`src/rtl/mem_access_stage_if.sv`:
```
// ============================================================================
//  Module  : mem_access_stage_if
//  Purpose : data-memory req/gnt/rvalid bus between the MEM stage and memory
//  Revision: 1.0 - initial release
// ============================================================================
`default_nettype none

interface mem_access_stage_if;
  logic        dmem_req;
  logic        dmem_we;
  logic [31:0] dmem_addr;
  logic [3:0]  dmem_be;
  logic [31:0] dmem_wdata;
  logic        dmem_gnt;
  logic        dmem_rvalid;
  logic [31:0] dmem_rdata;

  modport master (
    output dmem_req, dmem_we, dmem_addr, dmem_be, dmem_wdata,
    input  dmem_gnt, dmem_rvalid, dmem_rdata
  );

  modport slave (
    input  dmem_req, dmem_we, dmem_addr, dmem_be, dmem_wdata,
    output dmem_gnt, dmem_rvalid, dmem_rdata
  );
endinterface

`default_nettype wire

```
`src/rtl/mem_access_stage.sv`:
```
// ============================================================================
//  Module  : mem_access_stage
//  Purpose : MEM pipeline stage; runs loads/stores over req/gnt/rvalid bus
//  Revision: 1.0 - initial release
// ============================================================================
`default_nettype none

module mem_access_stage #(
  parameter int unsigned TIMEOUT = 64
) (
  input  wire logic            clk,
  input  wire logic            rst_n,
  input  wire logic [31:0]     alu_out_i,
  input  wire logic [31:0]     rs2_data_i,
  input  wire logic [6:0]      opcode_i,
  input  wire logic [2:0]      funct3_i,
  input  wire logic [6:0]      funct7_i,
  input  wire logic [4:0]      rd_i,
  output logic                 stall_o,
  mem_access_stage_if.master   dmem,
  output logic [31:0]          alu_out_o,
  output logic [6:0]           opcode_o,
  output logic [2:0]           funct3_o,
  output logic [6:0]           funct7_o,
  output logic [4:0]           rd_o,
  output logic [31:0]          load_out_o,
  output logic                 misalign_o,
  output logic                 bus_err_o
);

  localparam logic [6:0] c_OP_LOAD    = 7'b0000011;
  localparam logic [6:0] c_OP_STORE   = 7'b0100011;
  localparam logic [6:0] c_OPCODE_NOP = 7'b0010011;
  localparam logic [2:0] c_FUNCT3_NOP = 3'b000;
  localparam logic [6:0] c_FUNCT7_NOP = 7'b0000000;

  typedef enum logic [1:0] {
    S_IDLE = 2'd0,
    S_REQ  = 2'd1,
    S_RESP = 2'd2
  } state_t;

  state_t      r_state, w_next;
  logic [31:0] r_addr, r_rs2, r_cnt;
  logic [6:0]  r_opcode, r_funct7;
  logic [2:0]  r_funct3;
  logic [4:0]  r_rd;

  logic        w_is_mem, w_misalign, w_timeout;
  logic [1:0]  w_a;
  logic [7:0]  w_byte;
  logic [15:0] w_half;
  logic [31:0] w_load_fmt, w_wdata;
  logic [3:0]  w_be;

  assign w_is_mem   = (opcode_i == c_OP_LOAD) || (opcode_i == c_OP_STORE);
  assign w_misalign = ((funct3_i[1:0] == 2'b01) && alu_out_i[0]) ||
                      ((funct3_i[1:0] == 2'b10) && (alu_out_i[1:0] != 2'b00));
  assign w_timeout  = (TIMEOUT != 0) && (r_cnt == TIMEOUT - 1);

  assign w_a    = r_addr[1:0];
  assign w_byte = dmem.dmem_rdata[{w_a, 3'b000} +: 8];
  assign w_half = w_a[1] ? dmem.dmem_rdata[31:16] : dmem.dmem_rdata[15:0];

  always_comb begin
    case (r_funct3)
      3'b000:  w_load_fmt = {{24{w_byte[7]}}, w_byte};
      3'b001:  w_load_fmt = {{16{w_half[15]}}, w_half};
      3'b100:  w_load_fmt = {24'd0, w_byte};
      3'b101:  w_load_fmt = {16'd0, w_half};
      default: w_load_fmt = dmem.dmem_rdata;
    endcase
  end

  always_comb begin
    w_be    = 4'b1111;
    w_wdata = r_rs2;
    if (r_opcode == c_OP_STORE) begin
      case (r_funct3[1:0])
        2'b00: begin
          w_be    = 4'b0001 << w_a;
          w_wdata = {4{r_rs2[7:0]}};
        end
        2'b01: begin
          w_be    = w_a[1] ? 4'b1100 : 4'b0011;
          w_wdata = {2{r_rs2[15:0]}};
        end
        default: ;
      endcase
    end
  end

  // Bus side is gated by rst_n so an asynchronous reset silences it immediately.
  assign dmem.dmem_addr  = rst_n ? {r_addr[31:2], 2'b00} : 32'd0;
  assign dmem.dmem_be    = rst_n ? w_be : 4'd0;
  assign dmem.dmem_wdata = rst_n ? w_wdata : 32'd0;
  assign dmem.dmem_we    = rst_n && (r_opcode == c_OP_STORE);

  always_ff @(posedge clk or negedge rst_n) begin
    if (!rst_n) begin
      r_state  <= S_IDLE;
      r_cnt    <= 32'd0;
      r_addr   <= 32'd0;
      r_rs2    <= 32'd0;
      r_opcode <= 7'd0;
      r_funct3 <= 3'd0;
      r_funct7 <= 7'd0;
      r_rd     <= 5'd0;
    end else begin
      r_state <= w_next;
      r_cnt   <= (r_state == S_RESP && w_next == S_RESP) ? r_cnt + 32'd1 : 32'd0;
      if (r_state == S_IDLE && w_is_mem) begin
        r_addr   <= alu_out_i;
        r_rs2    <= rs2_data_i;
        r_opcode <= opcode_i;
        r_funct3 <= funct3_i;
        r_funct7 <= funct7_i;
        r_rd     <= rd_i;
      end
    end
  end

  always_comb begin
    w_next        = r_state;
    stall_o       = 1'b0;
    dmem.dmem_req = 1'b0;
    misalign_o    = 1'b0;
    bus_err_o     = 1'b0;
    alu_out_o     = 32'd0;
    opcode_o      = c_OPCODE_NOP;
    funct3_o      = c_FUNCT3_NOP;
    funct7_o      = c_FUNCT7_NOP;
    rd_o          = 5'd0;
    load_out_o    = 32'd0;
    if (rst_n) begin
      case (r_state)
        S_IDLE: begin
          if (!w_is_mem || w_misalign) begin
            alu_out_o  = alu_out_i;
            opcode_o   = opcode_i;
            funct3_o   = funct3_i;
            funct7_o   = funct7_i;
            rd_o       = w_is_mem ? 5'd0 : rd_i;
            misalign_o = w_is_mem;
          end else begin
            stall_o = 1'b1;
            w_next  = S_REQ;
          end
        end
        S_REQ: begin
          dmem.dmem_req = 1'b1;
          stall_o       = 1'b1;
          if (dmem.dmem_gnt) w_next = S_RESP;
        end
        S_RESP: begin
          if (dmem.dmem_rvalid || w_timeout) begin
            alu_out_o  = r_addr;
            opcode_o   = r_opcode;
            funct3_o   = r_funct3;
            funct7_o   = r_funct7;
            w_next     = S_IDLE;
            if (dmem.dmem_rvalid) begin
              rd_o       = r_rd;
              load_out_o = (r_opcode == c_OP_LOAD) ? w_load_fmt : 32'd0;
            end else begin
              bus_err_o = 1'b1;
            end
          end else begin
            stall_o = 1'b1;
          end
        end
        default: w_next = S_IDLE;
      endcase
    end
  end

endmodule

`default_nettype wire

```
`src/flat_wrapper.sv`:
```
// flat-port wrapper written by rule: the top's interface ports become plain ports
module mem_access_stage_flat 
#(
  parameter int unsigned TIMEOUT = 64
)
  (clk, rst_n, alu_out_i, rs2_data_i, opcode_i, funct3_i, funct7_i, rd_i, stall_o, alu_out_o, opcode_o, funct3_o, funct7_o, rd_o, load_out_o, misalign_o, bus_err_o, dmem_dmem_req, dmem_dmem_we, dmem_dmem_addr, dmem_dmem_be, dmem_dmem_wdata, dmem_dmem_gnt, dmem_dmem_rvalid, dmem_dmem_rdata);
  mem_access_stage_if dmem_i ();
  input  wire logic clk;
  input  wire logic rst_n;
  input  wire logic [31:0] alu_out_i;
  input  wire logic [31:0] rs2_data_i;
  input  wire logic [6:0] opcode_i;
  input  wire logic [2:0] funct3_i;
  input  wire logic [6:0] funct7_i;
  input  wire logic [4:0] rd_i;
  output logic stall_o;
  output logic [31:0] alu_out_o;
  output logic [6:0] opcode_o;
  output logic [2:0] funct3_o;
  output logic [6:0] funct7_o;
  output logic [4:0] rd_o;
  output logic [31:0] load_out_o;
  output logic misalign_o;
  output logic bus_err_o;
  output wire logic [$bits(dmem_i.dmem_req)-1:0] dmem_dmem_req;
  output wire logic [$bits(dmem_i.dmem_we)-1:0] dmem_dmem_we;
  output wire logic [$bits(dmem_i.dmem_addr)-1:0] dmem_dmem_addr;
  output wire logic [$bits(dmem_i.dmem_be)-1:0] dmem_dmem_be;
  output wire logic [$bits(dmem_i.dmem_wdata)-1:0] dmem_dmem_wdata;
  input wire logic [$bits(dmem_i.dmem_gnt)-1:0] dmem_dmem_gnt;
  input wire logic [$bits(dmem_i.dmem_rvalid)-1:0] dmem_dmem_rvalid;
  input wire logic [$bits(dmem_i.dmem_rdata)-1:0] dmem_dmem_rdata;
  assign dmem_dmem_req = dmem_i.dmem_req;
  assign dmem_dmem_we = dmem_i.dmem_we;
  assign dmem_dmem_addr = dmem_i.dmem_addr;
  assign dmem_dmem_be = dmem_i.dmem_be;
  assign dmem_dmem_wdata = dmem_i.dmem_wdata;
  assign dmem_i.dmem_gnt = dmem_dmem_gnt;
  assign dmem_i.dmem_rvalid = dmem_dmem_rvalid;
  assign dmem_i.dmem_rdata = dmem_dmem_rdata;
  mem_access_stage #(.TIMEOUT(TIMEOUT)) u_core (.clk(clk), .rst_n(rst_n), .alu_out_i(alu_out_i), .rs2_data_i(rs2_data_i), .opcode_i(opcode_i), .funct3_i(funct3_i), .funct7_i(funct7_i), .rd_i(rd_i), .stall_o(stall_o), .dmem(dmem_i), .alu_out_o(alu_out_o), .opcode_o(opcode_o), .funct3_o(funct3_o), .funct7_o(funct7_o), .rd_o(rd_o), .load_out_o(load_out_o), .misalign_o(misalign_o), .bus_err_o(bus_err_o));
endmodule
```
`config.mk`:
```
export PLATFORM = asap7
export DESIGN_NAME = mem_access_stage_flat
export DESIGN_NICKNAME = d
export VERILOG_FILES = /design/src/rtl/mem_access_stage_if.sv /design/src/rtl/mem_access_stage.sv /design/src/flat_wrapper.sv
export SDC_FILE = /design/constraint.sdc
export NUM_CORES = 1
export LEC_CHECK = 0
export BUFFER_PORTS_ARGS = -buffer_cell BUFx2_ASAP7_75t_R
export CAP_MARGIN = 15
export CORE_MARGIN = 1
export CORE_UTILIZATION = 40
export CORNER = TC
export DETAILED_ROUTE_END_ITERATION = 10
export PLACE_DENSITY = 0.65
export SLEW_MARGIN = 20
export SYNTH_ARGS = -nofsm -noshare
export SYNTH_HDL_FRONTEND = slang
export SYNTH_SLANG_ARGS = --single-unit
```
`constraint.sdc`:
```
# times in ps, capacitances in fF
create_clock -name clk -period 300 [get_ports clk]
set_input_delay 30 -clock clk [delete_from_list [all_inputs] [get_ports clk]]
set_output_delay 30 -clock clk [all_outputs]
set_load 1 [all_outputs]
```
# == Word level (Yosys, flattened, before mapping) ==
# Cells that the tools add are included.
# classes
n_mux,56
eq_ne,14
n_shift,2
addsub,1
reduce_logical,14
# op_table
cell,n
32-bit 2-to-1 mux,12
32-bit case mux with 2 select lines,2
32-bit case mux with 4 select lines,1
7-bit 2-to-1 mux,6
"32-bit by 1-bit adder with 32-bit output, second input constant",1
"32-bit by 6-bit equality test with 1-bit output, second input constant",1
32-bit by 6-bit variable part select with 8-bit output,1
7-bit case mux with 2 select lines,2
5-bit 2-to-1 mux,5
16-bit 2-to-1 mux,1
"7-bit by 2-bit equality test with 1-bit output, second input constant",2
"7-bit by 6-bit equality test with 1-bit output, second input constant",2
1-bit 2-to-1 mux,12
4-bit 2-to-1 mux,3
5-bit case mux with 2 select lines,1
3-bit 2-to-1 mux,3
2-bit 2-to-1 mux,4
4-bit case mux with 2 select lines,1
"2-bit by 1-bit equality test with 1-bit output, second input constant",3
"2-bit equality test, second input constant",3
"3-bit equality test, second input constant",2
2-bit case mux with 3 select lines,1
3-bit case mux with 2 select lines,1
1-bit logical AND,5
other kinds (8),12
# word_totals
wordCells,95
register_bits,120
out_inout_bits,159

# == Longest topological paths before layout ==
# Gate-level depths: netlist of run 1.
# logic_depth
depth_word,10
ltp_mapped,7
depth_no_buf,5

# == Least setup slack after synthesis of run 1 ==
# No wires, ideal clock.
# synth_path
kind,reg2reg
start,reg u_core.r_cnt[0]
end,reg u_core.r_cnt[31]
stages_incl_launch_ff,8
setup_time_ps,19.9
arrival_time_ps,327.3
required_ps,280.1
setup_slack_ps,-47.3
path_buffers,2
path_cell_list,DFFASRHQNx1 > OR5x1 > OR5x1 > OR4x1 > BUFx3 > BUFx6f > OAI21x1 > AND3x2
# synth_via
elab_chain_cells,8
word_cells_on_any_way,9
cone_classes,add/sub: 1; eq/ne: 2; mux: 4; reduce/logical: 2
# synth_lines
item,line_no,rtl
from (decl),mem_access_stage.sv:44,"logic [31:0] r_addr, r_rs2, r_cnt;"
from (signal assigned),mem_access_stage.sv:111,r_cnt <= (r_state == S_RESP && w_next == S_RESP) ? r_cnt + 32'd1 : 32'd0;
32-bit by 6-bit equality test with 1-bit output,mem_access_stage.sv:59,assign w_timeout = (TIMEOUT != 0) && (r_cnt == TIMEOUT - 1);
1-bit logical OR,mem_access_stage.sv:156,if (dmem.dmem_rvalid || w_timeout) begin
2-bit 2-to-1 mux,mem_access_stage.sv:156,
2-bit case mux with 3 select lines,mem_access_stage.sv:136,case (r_state)
2-bit 2-to-1 mux,mem_access_stage.sv:135,if (rst_n) begin
2-bit equality test,mem_access_stage.sv:111,
1-bit logical AND,mem_access_stage.sv:111,
32-bit 2-to-1 mux (*),mem_access_stage.sv:111,
# Every way passes the cells marked *; elsewhere a longest branch is shown, timed or not.
# A chain may end at the register's enable or synchronous reset.

# == Final worst setup path of run 1 ==
# layout_path
start,reg u_core.r_cnt[26]
end,out alu_out_o[20]
# layout_via
elab_chain_cells,5
# layout_lines
item,line_no,rtl
32-bit by 6-bit equality test with 1-bit output,mem_access_stage.sv:59,
1-bit logical OR,mem_access_stage.sv:156,
32-bit 2-to-1 mux,mem_access_stage.sv:156,
32-bit case mux with 2 select lines,mem_access_stage.sv:136,
32-bit 2-to-1 mux,mem_access_stage.sv:135,
to (decl),flat_wrapper.sv:17,output logic [31:0] alu_out_o;
# Every way passes these cells.

==> results of run 1 <==
[routing by layer]
metal,global-route usage [%],vias up,part of all wire (%)
M1,-,4249,-
M2,26.26,6090,37
M3,23.56,846,49
M4,3.660,163,10
M5,3.361,0,4.1
M6,0,0,0
M7,0,-,0
[per-stage QoR]
| step | hold WS (ps) | instances | worst slack [ps] | TNS (ps) |
|---|---|---|---|---|
| after floorplan | 8.837 | 1007 | -39.73 | -1008 |
| after global placement | 31.96 | 1420 | -20.63 | -560.3 |
| after detailed placement | 32.16 | 1420 | -23.40 | -688.4 |
| after CTS | 0.08033 | 1643 | -104.9 | -10374 |
| after global routing | 0.02286 | 1667 | -118.0 | -12887 |
| final | 3.024 | 1667 | -102.5 | -11002 |
[flip-flops by register name, indices dropped and copies added (netlist names)]
register / flops
u_core.r_cnt: 32
u_core.r_funct3: 3
u_core.r_state: 2
u_core.r_rs2: 32
u_core.r_opcode: 7
u_core.r_funct7: 7
u_core.r_addr: 32
u_core.r_rd: 5
[final timing paths]
| path | startpoint | end | slack [ps] | cells past startpoint |
|---|---|---|---|---|
| max in group asynchronous | rst_n | u_core.r_opcode[6]$_DFFE_PN0P_ | 208 | 5 |
| min in group asynchronous | rst_n | u_core.r_addr[13]$_DFFE_PN0P_ | 14 | 4 |
| setup / recovery | u_core.r_cnt[26]$_DFF_PN0_ | alu_out_o[20] | -103 | 7 |
| hold / removal | funct7_i[5] | u_core.r_funct7[5]$_DFFE_PN0P_ | 3 | 4 |
| setup reg to reg | u_core.r_cnt[26]$_DFF_PN0_ | u_core.r_cnt[21]$_DFF_PN0_ | -47 | 10 |
| hold reg to reg | u_core.r_opcode[1]$_DFFE_PN0P_ | u_core.r_opcode[1]$_DFFE_PN0P_ | 63 | 1 |
[layout by cell type, fill, tap and decap left out, types with 3 or more instances in the layout]
cell type    instances
AND3x4               4
AO22x1               7
OR2x2               10
NAND2x1             42
AO22x2               4
OR5x1                3
INVx2                3
DFFASRHQNx1        120
AO21x1             105
OR4x1                8
TIEHIx1            120
AO32x1              40
XOR2x2               4
OR3x1               19
BUFx2              358
INVx3                4
BUFx10              21
AND4x1              10
BUFx3              173
AND3x1              17
OAI21x1             22
AND5x1              10
BUFx6f              45
AND2x2             154
NOR2x1              41
INVx1               70
OA211x2             55
BUFx8                3
OA21x2              50
[report_power, final]
group | switching, mW | total, mW | leakage (nW) | internal (mW)
Clock | 0.198 | 0.521 | 7.31 | 0.323
Sequential | 0.0642 | 0.580 | 19.1 | 0.516
Combinational | 0.531 | 1.18 | 139 | 0.651
Total | 0.793 | 2.28 | 165 | 1.49
[cells by family after synthesis]
family / count (synthesis) / share of synthesized area (%)
AND/OR/NAND/NOR: 324 / 25.42
AO/OA/AOI/OAI: 290 / 26.58
buffers and inverters: 147 / 7.574
flip-flops: 120 / 39.78
XOR/XNOR: 4 / 0.5610
other: 2 / 0.07650
[repair_timing]
item	CTS	global route
hold buffers	169	12
pin swaps	30	26
setup buffers	13	10
cloned	10	4
endpoints found under the hold margin	186	12
gates resized for setup	141	28
setup endpoints to repair	138	141
[critical path: stages (launching register included)]
cell and delay (ps):
DFFASRHQNx1 59, AND4x1 33, AND5x1 45, AND4x1 36, OA211x2 41, BUFx6f 26, AO32x1 27, BUFx3 19
[cell type report]
cell class                      count  share of cell area [%]
Clock inverter                      5                  0.2284
Multi-Input combinational cell    618                   35.39
Sequential cell                   120                   26.39
Inverter                           74                   1.920
Tie cell                          122                   3.096
Clock buffer                       26                   2.741
Tap cell                          124                   2.098
Timing Repair Buffer              578                   28.13
==> impl_results.md, run 1 <==
- Fmax: 2484 MHz
- Area contributors post-synth: DFFASRHQNx1 40%, AND2x2 12%, AO21x1 8.0%, OA211x2 5.6%, BUFx2 4.5%
- Final Power: 2.284 mW
- LEAKAGE: 165.0 nW
- Hold Vio Cnt, Final: 0
- Die X: 18.91 um
- Fin util: 61.11%
- Req. time, crit path: 270 ps
- Nets@finish: 1,653
- Largest net degree at the start of global routing: 85
- Num CTS Buffers: 17
- Setup violators final: 149
- Filler instances: 1,540
- Tmin final: 402.5 ps
- 1st-iter DRT viols: 263
- Crit path max fanout: 12
- RSZ-0062 raised after global routing: true
- Worst path arrival time: 373 ps
- Worst-margin pin slew: 171.6 ps
- Clock Path Buffers: 2
- Initial Util: 40.54%
- Share of layout cells above drive strength 1: 58.33%
- Fin. max-slew vios: 0
- Area after DPL: 147.1 um^2
- Remaining global-route overflow: 0
- Area of the multi-input gates: 61.00 um^2
- Post-DR wirelength/cell: 2.113 um
- Crit end category: output pin
- Yosys top cell area share: 39.78%
- Area growth syn-to-layout: 50.72%
- Die Area: 357.5 um^2
- TritonRoute pass-1 iters: 4
- Cell taking the most area after synthesis: DFFASRHQNx1
- Power density over the cells: 13,250 mW/mm^2
- Core box area: 282.0 um^2
- Failing checks: setup timing
- Most frequent cell after synthesis: AND2x2
- Seq/Total Area, Yosys: 39.78%
- Die Y: 18.91 um
- Clock skew: 4.869 ps
- CTS root buf: BUFx4
- Worst skew pair latency: 84 ps
- Max-Cap Viols: 0
- Final worst-path cycle share: 134.2%
- Yosys Warn Count: 1
- Worst-case vdd ir drop: 5.710 mV
- Via count: 11.35k
- M3 wire len: 1714 um
- Vias in the first global route: 10.23k
- Residual DRC: 0
- Max H-tree Level: 4
- Wirelength, routed: 3522 um
- Ant. Diodes: 0
- GRT Util Overall: 11.62%
- Clk slew on worst S/H paths: 14 ps
- Synthesized flop and latch total: 120
- Status: finished with violations
- Cells after Synth: 887
- Synth unique cells: 31
- GP Congestion: 0.5560
- Hold crit path type: in2reg
- Slew headroom: 46.38%
- Avg Cell Area, Syn: 0.1289 um^2
- M2 Wirelength: 1296 um
- Register area: 45.49 um^2
- Ports: 281
- First-pass GRT wire length: 5358 um
- Element type at the critical path start: flop
- Post-Synthesis Cell Area: 114.4 um^2
- Async set-reset flop share out of synthesis: 100.0%
- CTS tree: built
- Clk sink count: 120
- Finished Cell Area: 172.4 um^2
- IO buf count: 278
- Worst setup margin: -102.5 ps
- HPWL Detailed: 2441 um
- Top cells by count, synth: 156 x AND2x2, 120 x DFFASRHQNx1, 105 x AO21x1, 74 x INVx1, 70 x BUFx2
- Final ANT Viol Nets: 0
- M4 wire length: 366 um
- Row count: 62
- Avg Vias per Cell: 6.807
- WS Path Type: reg2out
- Main synth FF type: DFFASRHQNx1
No activity file was read; power rests on OpenSTA's default activity.
==> run 2: changes to the inputs <==
--- a/config.mk
+++ b/config.mk
@@ -11,6 +11,7 @@
 export CORE_UTILIZATION = 40
 export CORNER = TC
 export DETAILED_ROUTE_END_ITERATION = 10
+export MAX_ROUTING_LAYER = M5
 export PLACE_DENSITY = 0.65
 export SLEW_MARGIN = 20
 export SYNTH_ARGS = -nofsm -noshare
==> impl_results.md, run 2 (synthesis gave the netlist of run 1 again) <==
- Status: finished with violations
- Failing checks: setup timing
- Row count: 62
- Max-Cap Viols: 0
- Tmin final: 403.1 ps
- Clock Path Buffers: 2
- Wirelength, routed: 3502 um
- 1st-iter DRT viols: 244
- Post-Layout Cell Count: 1,675
- Element type at the critical path start: flop
- GP Congestion: 0.6089
- Worst-margin pin slew: 183.0 ps
- Post-DR wirelength/cell: 2.091 um
- Setup violators final: 140
- Clk slew on worst S/H paths: 15 ps
- Final worst-path cycle share: 134.4%
- Worst skew pair latency: 84 ps
- Ports: 281
- Commonest cells after routing, fill and taps aside: 365 x BUFx2, 170 x BUFx3, 153 x AND2x2
- Fmax: 2481 MHz
- R2R Path End: u_core.r_cnt[24]$_DFF_PN0_
- Req. time, crit path: 270 ps
- Vias in the first global route: 10.30k
- Crit end category: output pin
- Fin util: 61.37%
- Fin. max-slew vios: 0
- HPWL Detailed: 2452 um
- Initial Util: 40.54%
- Share of layout cells above drive strength 1: 58.74%
- Commonest non-fill, non-tap cell in the layout: BUFx2
- Filler instances: 1,517
- Clk sink count: 120
- Final ANT Viol Nets: 0
- Worst setup margin: -103.1 ps
- GRT Util Overall: 15.13%
- Worst R2R Setup Slack: -27 ps
- RSZ-0062 raised after global routing: true
- Avg Vias per Cell: 6.754
- Worst path arrival time: 373 ps
- Hold crit path type: in2reg
- CTS root buf: BUFx4
- Die X: 18.91 um
- LEAKAGE: 165.4 nW
- Via count: 11.31k
- Final Power: 2.298 mW
- Num CTS Buffers: 17
- Worst hold slack: 5.053 ps
- Nets@finish: 1,660
- Die Area: 357.5 um^2
- Slew headroom: 42.80%
- Worst-case vdd ir drop: 4.922 mV
- WS Path Type: reg2out
- Core box area: 282.0 um^2
- Max H-tree Level: 4
- Clock skew: 4.936 ps
- Residual DRC: 0
- First-pass GRT wire length: 5363 um
- Critical Path Source: u_core.r_cnt[28]$_DFF_PN0_
- Area of the multi-input gates: 61.29 um^2
- Largest regs: u_core.r_addr (32), u_core.r_cnt (32), u_core.r_rs2 (32)
- RR Startpoint: u_core.r_cnt[1]$_DFF_PN0_
- Die Y: 18.91 um
- Power density over the cells: 13,280 mW/mm^2
- Area growth syn-to-layout: 51.36%
- IO buf count: 278
- Crit path max fanout: 12
- TritonRoute pass-1 iters: 4
- Worst Reg2Reg Path Length in Cells: 6
- Remaining global-route overflow: 0
- Worst setup endpoint: alu_out_o[18]
- Dpl ws: -23.30 ps
- Hold Vio Cnt, Final: 0
- Placed insts: 1,420
- CTS tree: built
- Register area: 45.49 um^2
- Ant. Diodes: 0
- Largest net degree at the start of global routing: 85
-- run 2: cell count changes in the layout (fill, tap and decap cells not counted), sizes merged --
cell / previous run / this run
INV: 79 / 87
-- run 2: power breakdown --
group,leakage [nW],total (mW),switching [mW],internal [mW]
clock network,7.21,0.513,0.221,0.292
logic,139,1.20,0.537,0.665
registers,19.1,0.582,0.0669,0.515
-- run 2: how the worst min path moves through the flow --
stage	from	endpoint	slack (ps)	depth (start not counted)
2_1_floorplan	rst_n	u_core.r_addr[0]$_DFFE_PN0P_	9	0
3_3_place_gp	rst_n	u_core.r_funct3[1]$_DFFE_PN0P_	32	1
3_5_place_dp	rst_n	u_core.r_funct3[1]$_DFFE_PN0P_	32	1
4_1_cts	alu_out_i[4]	u_core.r_addr[4]$_DFFE_PN0P_	0.03	4
5_1_grt	funct3_i[2]	u_core.r_funct3[2]$_DFFE_PN0P_	0.02	4
6_report	funct3_i[2]	u_core.r_funct3[2]$_DFFE_PN0P_	5	4
-- run 2: layout make-up --
cell class,count,area share [%]
multi-input cells,618,35.41
repair buffers,584,28.24
flip-flops and latches,120,26.28
tie cells,122,3.083
clock buffers,20,2.283
well taps,124,2.089
inverters,74,1.937
clock inverters,12,0.6402
repair inverters,1,0.03370
-- run 2: layer usage --
layer,GRT usage (%),wire [um],up-vias
M1,-,-,4263
M2,26.12,1269,6018
M3,23.88,1728,868
M4,3.215,369,164
M5,3.407,134,0
M6,-,0,0
M7,-,0,-
-- run 2: per-stage QoR --
step                      TNS (ps)  area [um^2]
after floorplan              -1008        120.2
after global placement      -559.6        147.1
after detailed placement    -812.9        147.1
after CTS                   -10088        170.3
after global routing        -11465        173.1
final                        -9632        173.1
-- run 2: worst max-delay path, stage by stage, from the launching register on --
cell	delay [ps]
DFFASRHQNx1	60
AND4x1	33
AND5x1	45
AND4x1	36
OA211x2	41
BUFx6f	26
AO32x1	26
BUFx3	18
-- run 2: timing repair --
| action | CTS | global route |
|---|---|---|
| endpoints found under the hold margin | 186 | 12 |
| resized for setup | 137 | 33 |
| setup endpoints to repair | 140 | 141 |
| hold buffers | 173 | 11 |
| setup buffers | 17 | 14 |
| pin swaps | 37 | 20 |
| cloned | 9 | 3 |
